[config.mk]
export PLATFORM = asap7
export DESIGN_NAME = clock_divider_sync
export DESIGN_NICKNAME = d
export VERILOG_FILES = /design/src/rtl/clock_divider_pkg.sv /design/src/rtl/clock_divider_channel.sv /design/src/rtl/clock_divider_sync.sv
export SDC_FILE = /design/constraint.sdc
export NUM_CORES = 1
export LEC_CHECK = 0
export BUFFER_PORTS_ARGS = -buffer_cell BUFx2_ASAP7_75t_R
export CORE_MARGIN = 1.2
export CORE_UTILIZATION = 66
export CORNER = BC
export DETAILED_ROUTE_END_ITERATION = 12
export GPL_ROUTABILITY_DRIVEN = 1
export PLACE_DENSITY = 0.87
export SYNTH_ARGS = -nofsm -noshare
export SYNTH_HDL_FRONTEND = slang
export SYNTH_HIERARCHICAL = 1
export SYNTH_MINIMUM_KEEP_SIZE = 0
export SYNTH_SLANG_ARGS = --single-unit
export TNS_END_PERCENT = 1
[constraint.sdc]
# times in ps, capacitances in fF
create_clock -name i_clk -period 400 [get_ports i_clk]
set_input_delay 80 -clock i_clk [delete_from_list [all_inputs] [get_ports i_clk]]
set_output_delay 80 -clock i_clk [all_outputs]
set_load 3 [all_outputs]
[src/rtl/clock_divider_pkg.sv]
// Shared constants and elaboration helpers for the synchronous clock divider.
// Board rates are expressed as divisors of the system clock.
package clock_divider_pkg;

  // Display scan rate and count rate of the 7-segment demo board.
  localparam int SCAN_DIV       = 1000;
  localparam int COUNT_RATE_DIV = 50000;

  // True when div is a legal non-zero divisor that fits in width bits.
  function automatic bit div_fits(int div, int width);
    return (div >= 1) && ($clog2(div + 1) <= width);
  endfunction

endpackage

[src/rtl/clock_divider_channel.sv]
// One divider channel: divisor register, down-counter, tick pulse and square wave.
// A load restarts the period immediately and suppresses any coincident tick.
module clock_divider_channel
  import clock_divider_pkg::*;
#(
  parameter int WIDTH       = 16,
  parameter int DEFAULT_DIV = SCAN_DIV
) (
  input  logic             i_clk,
  input  logic             i_rst_n,
  input  logic             i_step,
  input  logic             i_load,
  input  logic [WIDTH-1:0] i_div,
  output logic             o_tick,
  output logic             o_clk
);

  localparam logic [WIDTH-1:0] RST_DIV = WIDTH'(DEFAULT_DIV);
  localparam logic [WIDTH-1:0] RST_CNT = WIDTH'(DEFAULT_DIV - 1);

  logic [WIDTH-1:0] div_reg, div_next;
  logic [WIDTH-1:0] cnt_reg, cnt_next;
  logic [WIDTH-1:0] eff_div;
  logic             tick_reg, tick_next;
  logic             clk_reg, clk_next;

  // A stored divisor of zero behaves as divide-by-one.
  assign eff_div = (div_reg == '0) ? WIDTH'(1) : div_reg;

  always_comb begin
    div_next  = div_reg;
    cnt_next  = cnt_reg;
    tick_next = 1'b0;
    clk_next  = clk_reg;
    if (i_load) begin
      div_next = i_div;
      cnt_next = (i_div == '0) ? '0 : i_div - WIDTH'(1);
    end else if (i_step) begin
      if (cnt_reg == '0) begin
        cnt_next  = eff_div - WIDTH'(1);
        tick_next = 1'b1;
        clk_next  = ~clk_reg;
      end else begin
        cnt_next = cnt_reg - WIDTH'(1);
      end
    end
  end

  always_ff @(posedge i_clk or negedge i_rst_n) begin
    if (!i_rst_n) begin
      div_reg  <= RST_DIV;
      cnt_reg  <= RST_CNT;
      tick_reg <= 1'b0;
      clk_reg  <= 1'b0;
    end else begin
      div_reg  <= div_next;
      cnt_reg  <= cnt_next;
      tick_reg <= tick_next;
      clk_reg  <= clk_next;
    end
  end

  assign o_tick = tick_reg;
  assign o_clk  = clk_reg;

endmodule

[src/rtl/clock_divider_sync.sv]
// Multi-channel synchronous clock divider producing clock-enable ticks and square waves.
// In cascade mode each later channel steps on the previous channel's registered tick.
module clock_divider_sync
  import clock_divider_pkg::*;
#(
  parameter int WIDTH       = 16,
  parameter int N_CH        = 2,
  parameter int DEFAULT_DIV = SCAN_DIV,
  parameter int CASCADE     = 0
) (
  input  logic             i_clk,
  input  logic             i_rst_n,
  input  logic             i_en,
  input  logic [N_CH-1:0]  i_load,
  input  logic [WIDTH-1:0] i_div,
  output logic [N_CH-1:0]  o_tick,
  output logic [N_CH-1:0]  o_clk
);

  if (!div_fits(DEFAULT_DIV, WIDTH)) begin : g_bad_default_div
    $error("clock_divider_sync: DEFAULT_DIV must be in 1 .. 2**WIDTH-1");
  end

  logic [N_CH-1:0] step;

  for (genvar gi = 0; gi < N_CH; gi++) begin : g_ch
    if ((CASCADE != 0) && (gi > 0)) begin : g_cascade
      assign step[gi] = i_en & o_tick[gi-1];
    end else begin : g_direct
      assign step[gi] = i_en;
    end

    clock_divider_channel #(
      .WIDTH       (WIDTH),
      .DEFAULT_DIV (DEFAULT_DIV)
    ) u_channel (
      .i_clk   (i_clk),
      .i_rst_n (i_rst_n),
      .i_step  (step[gi]),
      .i_load  (i_load[gi]),
      .i_div   (i_div),
      .o_tick  (o_tick[gi]),
      .o_clk   (o_clk[gi])
    );
  end

endmodule

[asap7_excerpts/config.mk]
# From asap7/config.mk (excerpt)
# A value set with ?= is a default, which the design's own settings replace.
export DONT_USE_CELLS          = *x1p*_ASAP7* *xp*_ASAP7*
export DONT_USE_CELLS          += SDF* ICG*
export IO_PLACER_H             ?= M4
export IO_PLACER_V             ?= M5
export MIN_ROUTING_LAYER       ?= M2
export MIN_CLK_ROUTING_LAYER   ?= M4
export MAX_ROUTING_LAYER       ?= M7
[asap7_excerpts/tech.lef]
# From asap7/lef/asap7_tech_1x_201209.lef (excerpt)
LAYER M2
  TYPE ROUTING ;
  DIRECTION HORIZONTAL ;
  WIDTH 0.018 ;
  PITCH 0.045 0.036 ;
END M2
LAYER M3
  TYPE ROUTING ;
  DIRECTION VERTICAL ;
  PITCH 0.036 ;
  WIDTH 0.018 ;
END M3
LAYER M4
  TYPE ROUTING ;
  DIRECTION HORIZONTAL ;
  PITCH 0.048 ;
  WIDTH 0.024 ;
END M4
LAYER M5
  TYPE ROUTING ;
  DIRECTION VERTICAL ;
  PITCH 0.048 ;
  WIDTH 0.024 ;
END M5
LAYER M6
  TYPE ROUTING ;
  DIRECTION HORIZONTAL ;
  PITCH 0.064 ;
  WIDTH 0.032 ;
END M6
LAYER M7
  TYPE ROUTING ;
  DIRECTION VERTICAL ;
  PITCH 0.064 ;
  WIDTH 0.032 ;
  TYPE ROUTING ;
  DIRECTION VERTICAL ;
END M7
# From asap7/lef/asap7sc7p5t_28_R_1x_220121a.lef (excerpt)
SITE asap7sc7p5t
  CLASS CORE ;
  SIZE 0.054 BY 0.270 ;
END asap7sc7p5t
[asap7_excerpts/setRC.tcl]
# From asap7/setRC.tcl (excerpt)
# kohm/um and fF/um, for estimates until the routed wires are extracted.
set_layer_rc -layer M2 -resistance 4.62311E-02 -capacitance 1.84542E-01
set_layer_rc -layer M3 -resistance 3.63251E-02 -capacitance 1.53955E-01
set_layer_rc -layer M4 -resistance 2.03083E-02 -capacitance 1.89434E-01
set_layer_rc -layer M5 -resistance 1.93005E-02 -capacitance 1.71593E-01
set_layer_rc -layer M6 -resistance 1.18619E-02 -capacitance 1.76146E-01
set_layer_rc -layer M7 -resistance 1.25311E-02 -capacitance 1.47030E-01
set_wire_rc -signal -resistance 3.23151E-02 -capacitance 1.73323E-01
set_wire_rc -clock -resistance 5.13971E-02 -capacitance 1.44549E-01
[asap7_excerpts/cells.lib]
/* An excerpt, not the whole library; the values are those that the flow read. Cells: for some kinds
   of gate, the type with the most instances after synthesis. Some cells of the worst setup path
   after layout are included. Delay tables are given for some arcs of that path, cut to the rows and
   columns near its slews and loads. Where several tables fit an arc's edges, the slowest sets its
   delay; tables that set no delay on this path are left out. The other tables are samples, cut to
   their first index points. Units and nominal conditions, the same in each file, are given once.
   Other cells, attributes and tables are omitted. */
/* asap7/lib/NLDM/asap7sc7p5t_AO_RVT_FF_nldm_211120.lib.gz */
library (asap7sc7p5t_AO_RVT_FF_nldm_211120) {
  delay_model : table_lookup;
  capacitive_load_unit (1,ff);
  leakage_power_unit : "1pW";
  time_unit : "1ps";
  voltage_unit : "1V";
  nom_temperature : 0;
  nom_voltage : 0.77;
  operating_conditions (PVT_0P77V_0C) {
    process : 1;
    temperature : 0;
    voltage : 0.77;
  }
  lu_table_template (delay_template_7x7_x1) {
    variable_1 : input_net_transition;
    variable_2 : total_output_net_capacitance;
  }
  power_lut_template (power_template_7x7_x1) {
    variable_1 : input_transition_time;
    variable_2 : total_output_net_capacitance;
  }
  cell (AO21x1_ASAP7_75t_R) {
    area : 0.08748;
    leakage_power () {
      value : 82.0151;
    }
    pin (Y) {
      direction : output;
      function : "(A1 * A2) + (B)";
      internal_power () {
        related_pin : "B";
        when : "(!A1 * !A2)";
        rise_power (power_template_7x7_x1) {
          index_1 ("5, 10");
          index_2 ("0.72, 1.44, 2.88");
          values ( \
            "0.124563, 0.130423, 0.135505", \
            "0.118582, 0.123404, 0.128664" \
          );
        }
      }
    }
    pin (A1) {
      direction : input;
      capacitance : 0.620008;
      rise_capacitance : 0.620008;
      fall_capacitance : 0.611597;
    }
    pin (A2) {
      direction : input;
      capacitance : 0.634173;
      rise_capacitance : 0.634173;
      fall_capacitance : 0.634001;
    }
    pin (B) {
      direction : input;
      capacitance : 0.634463;
      rise_capacitance : 0.626818;
      fall_capacitance : 0.634463;
    }
  }
  cell (AO221x1_ASAP7_75t_R) {
    area : 0.1458;
    pin (Y) {
      direction : output;
      function : "(A1 * A2) + (B1 * B2) + (C)";
      timing () {
        related_pin : "C";
        timing_sense : positive_unate;
        timing_type : combinational;
        when : "(A1 * !A2 * B1 * !B2)";
        cell_fall (delay_template_7x7_x1) {
          index_1 ("5, 10");
          index_2 ("0.72, 1.44");
          values ( \
            "20.9785, 23.5442", \
            "22.1031, 24.6781" \
          );
        }
      }
    }
    pin (A1) {
      direction : input;
      capacitance : 0.524398;
      rise_capacitance : 0.51688;
      fall_capacitance : 0.524398;
    }
    pin (A2) {
      direction : input;
      capacitance : 0.490212;
      rise_capacitance : 0.487368;
      fall_capacitance : 0.490212;
    }
    pin (B1) {
      direction : input;
      capacitance : 0.570435;
      rise_capacitance : 0.570421;
      fall_capacitance : 0.570435;
    }
    pin (B2) {
      direction : input;
      capacitance : 0.537586;
      rise_capacitance : 0.537586;
      fall_capacitance : 0.532511;
    }
    pin (C) {
      direction : input;
      capacitance : 0.534412;
      rise_capacitance : 0.526688;
      fall_capacitance : 0.534412;
    }
  }
  cell (AO32x1_ASAP7_75t_R) {
    area : 0.11664;
    pin (Y) {
      direction : output;
      function : "(A1 * A2 * A3) + (B1 * B2)";
      timing () {
        related_pin : "B2";
        timing_sense : positive_unate;
        timing_type : combinational;
        when : "(A1 * A2 * !A3 * B1)";
        cell_fall (delay_template_7x7_x1) {
          index_1 ("10, 20, 40");
          index_2 ("0.72, 1.44, 2.88");
          values ( \
            "22.3644, 24.8512, 28.9608", \
            "25.5046, 27.9711, 32.1009", \
            "31.3721, 33.835, 38.1096" \
          );
        }
      }
    }
    pin (A1) {
      direction : input;
      capacitance : 0.555933;
      rise_capacitance : 0.551033;
      fall_capacitance : 0.555933;
    }
    pin (A2) {
      direction : input;
      capacitance : 0.469737;
      rise_capacitance : 0.469737;
      fall_capacitance : 0.466388;
    }
    pin (A3) {
      direction : input;
      capacitance : 0.517448;
      rise_capacitance : 0.517448;
      fall_capacitance : 0.513832;
    }
    pin (B1) {
      direction : input;
      capacitance : 0.485909;
      rise_capacitance : 0.485159;
      fall_capacitance : 0.485909;
    }
    pin (B2) {
      direction : input;
      capacitance : 0.443089;
      rise_capacitance : 0.443089;
      fall_capacitance : 0.437955;
    }
  }
}
/* asap7/lib/NLDM/asap7sc7p5t_INVBUF_RVT_FF_nldm_220122.lib.gz */
library (asap7sc7p5t_INVBUF_RVT_FF_nldm_211120) {
  lu_table_template (delay_template_7x7_x1) {
    variable_1 : input_net_transition;
    variable_2 : total_output_net_capacitance;
  }
  cell (BUFx2_ASAP7_75t_R) {
    area : 0.0729;
    pin (Y) {
      direction : output;
      function : "A";
      timing () {
        related_pin : "A";
        timing_sense : positive_unate;
        timing_type : combinational;
        cell_fall (delay_template_7x7_x1) {
          index_1 ("5, 10");
          index_2 ("5.76, 11.52, 23.04");
          values ( \
            "19.421, 26.363, 39.8217", \
            "21.0313, 27.9712, 41.4448" \
          );
        }
      }
    }
    pin (A) {
      direction : input;
      capacitance : 0.577042;
      rise_capacitance : 0.577042;
      fall_capacitance : 0.576706;
    }
  }
  cell (INVx1_ASAP7_75t_R) {
    area : 0.04374;
    leakage_power () {
      value : 32.6162;
    }
    pin (Y) {
      direction : output;
      function : "!A";
    }
    pin (A) {
      direction : input;
      capacitance : 0.683716;
      rise_capacitance : 0.683678;
      fall_capacitance : 0.683716;
    }
  }
}
/* asap7/lib/NLDM/asap7sc7p5t_OA_RVT_FF_nldm_211120.lib.gz */
library (asap7sc7p5t_OA_RVT_FF_nldm_211120) {
  cell (OAI21x1_ASAP7_75t_R) {
    area : 0.11664;
    leakage_power () {
      value : 91.5746;
    }
    pin (Y) {
      direction : output;
      function : "(!A1 * !A2) + (!B)";
    }
    pin (A1) {
      direction : input;
      capacitance : 1.23921;
      rise_capacitance : 1.23921;
      fall_capacitance : 1.22492;
    }
    pin (A2) {
      direction : input;
      capacitance : 1.07892;
      rise_capacitance : 1.07761;
      fall_capacitance : 1.07892;
    }
    pin (B) {
      direction : input;
      capacitance : 1.37889;
      rise_capacitance : 1.37827;
      fall_capacitance : 1.37889;
    }
  }
}
/* asap7/lib/NLDM/asap7sc7p5t_SIMPLE_RVT_FF_nldm_211120.lib.gz */
library (asap7sc7p5t_SIMPLE_RVT_FF_nldm_250407) {
  lu_table_template (delay_template_7x7) {
    variable_1 : input_net_transition;
    variable_2 : total_output_net_capacitance;
  }
  cell (NOR2x1_ASAP7_75t_R) {
    area : 0.08748;
    cell_leakage_power : 45.8729;
    leakage_power () {
      value : 45.8729;
    }
    pin (Y) {
      direction : output;
      function : "(!A * !B)";
    }
    pin (A) {
      direction : input;
      capacitance : 1.08944;
      rise_capacitance : 1.05275;
      fall_capacitance : 1.08944;
    }
    pin (B) {
      direction : input;
      capacitance : 1.10419;
      rise_capacitance : 1.10419;
      fall_capacitance : 1.10223;
    }
  }
  cell (NOR2x2_ASAP7_75t_R) {
    area : 0.1458;
    pin (Y) {
      direction : output;
      function : "(!A * !B)";
      timing () {
        related_pin : "B";
        timing_sense : negative_unate;
        timing_type : combinational;
        cell_rise (delay_template_7x7) {
          index_1 ("20, 40, 80");
          index_2 ("1.44, 2.88, 5.76");
          values ( \
            "9.25752, 12.0381, 16.54", \
            "11.6423, 15.2468, 21.14", \
            "14.76, 19.5049, 27.2185" \
          );
        }
        cell_fall (delay_template_7x7) {
          index_1 ("10, 20, 40");
          index_2 ("1.44, 2.88, 5.76");
          values ( \
            "7.20706, 9.18673, 12.7118", \
            "8.93499, 11.553, 15.7468", \
            "11.2469, 14.6501, 20.1329" \
          );
        }
      }
    }
    pin (A) {
      direction : input;
      capacitance : 2.10831;
      rise_capacitance : 2.03878;
      fall_capacitance : 2.10831;
    }
    pin (B) {
      direction : input;
      capacitance : 2.22658;
      rise_capacitance : 2.22658;
      fall_capacitance : 2.22236;
    }
  }
  cell (OR5x1_ASAP7_75t_R) {
    area : 0.11664;
    pin (Y) {
      direction : output;
      function : "(A) + (B) + (C) + (D) + (E)";
      timing () {
        related_pin : "D";
        timing_sense : positive_unate;
        timing_type : combinational;
        cell_fall (delay_template_7x7) {
          index_1 ("10, 20, 40");
          index_2 ("2.88, 5.76");
          values ( \
            "40.2692, 48.7728", \
            "41.9195, 50.4247", \
            "44.7668, 53.2798" \
          );
        }
      }
      timing () {
        related_pin : "E";
        timing_sense : positive_unate;
        timing_type : combinational;
        cell_fall (delay_template_7x7) {
          index_1 ("20, 40");
          index_2 ("2.88, 5.76");
          values ( \
            "42.1233, 50.6051", \
            "44.5211, 53.0345" \
          );
        }
      }
    }
    pin (A) {
      direction : input;
      capacitance : 0.56734;
      rise_capacitance : 0.56734;
      fall_capacitance : 0.565436;
    }
    pin (B) {
      direction : input;
      capacitance : 0.522478;
      rise_capacitance : 0.511084;
      fall_capacitance : 0.522478;
    }
    pin (C) {
      direction : input;
      capacitance : 0.520474;
      rise_capacitance : 0.508527;
      fall_capacitance : 0.520474;
    }
    pin (D) {
      direction : input;
      capacitance : 0.52088;
      rise_capacitance : 0.508005;
      fall_capacitance : 0.52088;
    }
    pin (E) {
      direction : input;
      capacitance : 0.561649;
      rise_capacitance : 0.547954;
      fall_capacitance : 0.561649;
    }
  }
}
/* asap7/lib/NLDM/asap7sc7p5t_SEQ_RVT_FF_nldm_220123.lib */
library (asap7sc7p5t_SEQ_RVT_FF_nldm_220123) {
  power_lut_template (passive_power_template_7x1) {
    variable_1 : input_transition_time;
  }
  cell (DFFASRHQNx1_ASAP7_75t_R) {
    area : 0.37908;
    leakage_power () {
      value : 190.671;
    }
    pin (QN) {
      direction : output;
      function : "IQN";
    }
    pin (CLK) {
      direction : input;
      capacitance : 0.503152;
      rise_capacitance : 0.503152;
      fall_capacitance : 0.502958;
      internal_power () {
        when : "(!D * !RESETN * !SETN * !QN)";
        rise_power (passive_power_template_7x1) {
          index_1 ("5, 10");
          values ( \
            "0.3345, 0.32966" \
          );
        }
      }
    }
    pin (D) {
      direction : input;
      capacitance : 0.623429;
      rise_capacitance : 0.623429;
      fall_capacitance : 0.620511;
    }
    pin (RESETN) {
      direction : input;
      capacitance : 0.802909;
      rise_capacitance : 0.802909;
      fall_capacitance : 0.800303;
    }
    pin (SETN) {
      direction : input;
      capacitance : 1.16446;
      rise_capacitance : 1.16211;
      fall_capacitance : 1.16446;
    }
    ff (IQN,IQNN) {
      clear : "!SETN";
      clocked_on : "CLK";
      next_state : "!D";
      preset : "!RESETN";
    }
  }
}
Use of the excerpt's cells after synthesis:

Cells by type
* DFFASRHQNx1: count 68, area of all instances 25.777 µm²
* AO21x1: count 56, area of all instances 4.899 µm²
* NOR2x1: count 44, area of all instances 3.849 µm²
* INVx1: count 42, area of all instances 1.837 µm²
* OAI21x1: count 38, area of all instances 4.432 µm²
* BUFx2: count 18, area of all instances 1.312 µm²
* AO32x1: count 12, area of all instances 1.400 µm²
* OR5x1: count 10, area of all instances 1.166 µm²
* AO221x1: count 8, area of all instances 1.166 µm²
* NOR2x2: count 4, area of all instances 0.583 µm²
* other types (19): count 200, area of all instances 22.220 µm²
* all cells: count 500, area of all instances 68.643 µm²

Worst setup path after layout, arc by arc:

Extracted parasitics: loads include the wires, and delays are computed at the effective capacitance, not at the whole load.

* path type: input-to-reg
* input arrival: 80.0 ps

Arcs
* BUFx2: arc A -> Y, edge in and out fall -> fall, wire delay to the input 0.1 ps, slew at the input 0.5 ps, fanout 12, output load 11.38 fF, arc delay 23.7 ps
* OR5x1: arc E -> Y, edge in and out fall -> fall, wire delay to the input 2.0 ps, slew at the input 33.9 ps, fanout 5, output load 4.30 fF, arc delay 47.7 ps
* OR5x1: arc D -> Y, edge in and out fall -> fall, wire delay to the input 0.4 ps, slew at the input 31.2 ps, fanout 5, output load 4.89 fF, arc delay 49.2 ps
* OR5x1: arc E -> Y, edge in and out fall -> fall, wire delay to the input 0.4 ps, slew at the input 34.3 ps, fanout 3, output load 4.17 fF, arc delay 47.4 ps
* NOR2x2: arc B -> Y, edge in and out fall -> rise, wire delay to the input 0.6 ps, slew at the input 30.6 ps, fanout 2, output load 3.53 fF, arc delay 14.8 ps
* NOR2x2: arc B -> Y, edge in and out rise -> fall, wire delay to the input 0.2 ps, slew at the input 19.5 ps, fanout 7, output load 5.12 fF, arc delay 14.3 ps
* AO32x1: arc B2 -> Y, edge in and out fall -> fall, wire delay to the input 0.7 ps, slew at the input 32.5 ps, fanout 1, output load 0.68 fF, arc delay 29.0 ps
* AO221x1: arc C -> Y, edge in and out fall -> fall, wire delay to the input 0.1 ps, slew at the input 8.7 ps, fanout 1, output load 0.85 fF, arc delay 22.3 ps

* arrival time: 333.2 ps
* required time: 440.9 ps
* setup slack: 107.7 ps

==> impl_metrics.ini <==
[logic_synthesis]
yosys-top-cells-area = DFFASRHQNx1 (38%), AO21x1 (7.1%), OAI21x1 (6.5%)
ys_seq_area_share_pct = 37.6
avgSynthCellArea_um2 = 0.137
synth_area_leader_cell = DFFASRHQNx1
syn_inst = 500
async_reset_ff_share_pct = 100
ys_ff_latch = 68
yosys_warnings = 34
syn_area_um2 = 68.6
synthTopCellsByCount = DFFASRHQNx1 (68), AO21x1 (56), NOR2x1 (44)
synthFlopType = DFFASRHQNx1
synth_cell_type_count = 29
synth.top_cell.area_share_pct = 37.6
synth_most_common_cell = DFFASRHQNx1

[clock_tree]
path_clk_slew_ps = 25
clockBufferDepth = 2
cts_sinks = 68
clk_root_buffer_cell = BUFx2
post-cts-setup-buffers = 0
clk_latency_ps = 46
cts_tree = done
numCtsBuffers = 9
cts-htree-levels = 3
cts_hold_buffers = 0
post_cts_resized = 0

[floorplanning]
die_w_um = 12.6
core-area_um2 = 101
core.rowCount = 37
start_util_pct = 67.7
ioPinCount = 25
die_height_um = 12.6
dieArea_um2 = 159

[global_route]
grt.overflow.total = 0
grtUsageTotal_pct = 11.1
first_global_vias = 4686
grt_max_degree = 38
grt_pass1_wl_um = 2310

[timing]
rsz0062_at_grt = no
worstMarginPinSlew_ps = 147
post-route-period-util_pct = 73.1
slew_headroom_pct = 54.0
layout_min_cycle_time_ps = 292
fin_tns_setup_ps = 0
drv_slew = 0
skew_ps = 3.99
setup_violations = 0
hold_viol_final = 0
fmax_mhz = 3420

[flow_run]
maxCapViolations = 0

[setup_path]
crit_fanout = 12
arrival_ps = 333
start_kind = primary input
r2r_setup_slack_ps = 110
worst-setup-path-type = in -> reg
critPathCaptureType = flip-flop
worstPathRequired_ps = 441

[power]
power_density_mw_per_mm2 = 8390
power.total_mw = 0.637
vdd_ir_drop_max_uv = 3140
p_leak_nw = 36.2

[routing]
drc = 0
drtPass1Iterations = 4
routed_via_density = 7.93
ant_nets = 0
drtIter0Drc = 152
post_drt_wl_per_cell_um = 2.21
vias = 5255
drt-total-wl_um = 1460

[place]
dp_hpwl_um = 1070
postPlaceCellArea_um2 = 74.3
dp_cells = 647
gp_congestion = 0.620
io_buffers = 24

[cells_and_area]
stdcell_count = 663
postLayoutCellArea_um2 = 75.9
diodes = 0
drive_above_1_share_pct = 23.9
fin_nets = 605
area_growth_pct = 10.5

[hold_path]
holdCritPathClass = reg -> reg

[run_status]
status = completed
## through the flow
stage                     hold slack (ps)  setup slack [ps]  utilization [%]
after global routing                 46.8               103             74.8
after detailed placement             45.3              63.6             73.2
after CTS                            45.3               111             74.8
after global placement               44.7              67.7             73.2
final                                45.9               108             74.8
after floorplan                      42.8               108                -
## cell type report
cell class / instances / area (µm²)
Tap cell: 74 / 2.16
Timing Repair Buffer: 27 / 2.07
Inverter: 42 / 1.84
Fill cell: 532 / 25.6
Tie cell: 68 / 2.97
Multi-Input combinational cell: 368 / 39.5
Clock buffer: 16 / 1.59
Sequential cell: 68 / 25.8
## power by group
part,leakage (nW),switching (mW),internal [mW]
Clock,1.17,0.0892,0.0872
Combinational,27.1,0.0973,0.0930
Sequential,7.93,0.0364,0.234
Total,36.2,0.223,0.414
## per-layer routing
metal | track usage [%] | vias to the layer above | wire length [µm]
M3 | 21.6 | 468 | 700
M7 | 0 | - | 0
M5 | 2.81 | 0 | 33
M2 | 27.3 | 2855 | 495
M1 | - | 1891 | -
M6 | 0 | 0 | 0
M4 | 2.55 | 41 | 235
## path summary, 6_finish.rpt
| path | startpoint | endpoint | cells after the start |
|---|---|---|---|
| min | g_ch[1].u_channel/cnt_reg[4]$_DFFE_PN0P_ | g_ch[1].u_channel/cnt_reg[4]$_DFFE_PN0P_ | 1 |
| max | i_div[0] | g_ch[1].u_channel/cnt_reg[11]$_DFFE_PN0P_ | 8 |
| min reg2reg | g_ch[1].u_channel/cnt_reg[4]$_DFFE_PN0P_ | g_ch[1].u_channel/cnt_reg[4]$_DFFE_PN0P_ | 1 |
| max reg2reg | g_ch[0].u_channel/cnt_reg[7]$_DFFE_PN1P_ | g_ch[0].u_channel/cnt_reg[12]$_DFFE_PN0P_ | 7 |
| min in group asynchronous | i_rst_n | g_ch[1].u_channel/div_reg[2]$_DFFE_PN0P_ | 1 |
| max in group asynchronous | i_rst_n | g_ch[0].u_channel/div_reg[9]$_DFFE_PN1P_ | 2 |
## layout by cell type, fill, tap and decap left out, types with 6 or more instances in the layout
cell type,synthesis,routed
DFFASRHQNx1,68,68
XOR2x2,14,14
OR3x1,22,22
AND5x1,8,8
AO221x1,8,8
AOI21x1,8,8
TIEHIx1,2,68
OR4x1,6,6
INVx1,42,42
AND2x2,16,16
OAI21x1,38,38
OA21x2,24,24
NAND2x1,20,20
OR2x2,12,12
OR5x1,10,10
AND3x1,10,10
BUFx2,18,37
AO32x1,12,12
AND4x1,16,16
NOR2x1,44,44
AO21x1,56,56
AOI22x1,6,6
XNOR2x2,22,22
## critical path, cell delays in order
cell and delay (ps):
BUFx2 24, OR5x1 48, OR5x1 49, OR5x1 47, NOR2x2 15, NOR2x2 14, AO32x1 29, AO221x1 22
## cells by family (layout without fill, tap and decap cells)
group,after synthesis,in the layout,share of synthesized area (%)
buffers and inverters,62,85,4.84
other,2,68,0.127
AOI/OAI and AO/OA,160,160,25.1
and+or+nand+nor,172,172,23.9
xor gates and xnor gates,36,36,8.41
DFF,68,68,37.6
Power figures use the tool's default switching activity.
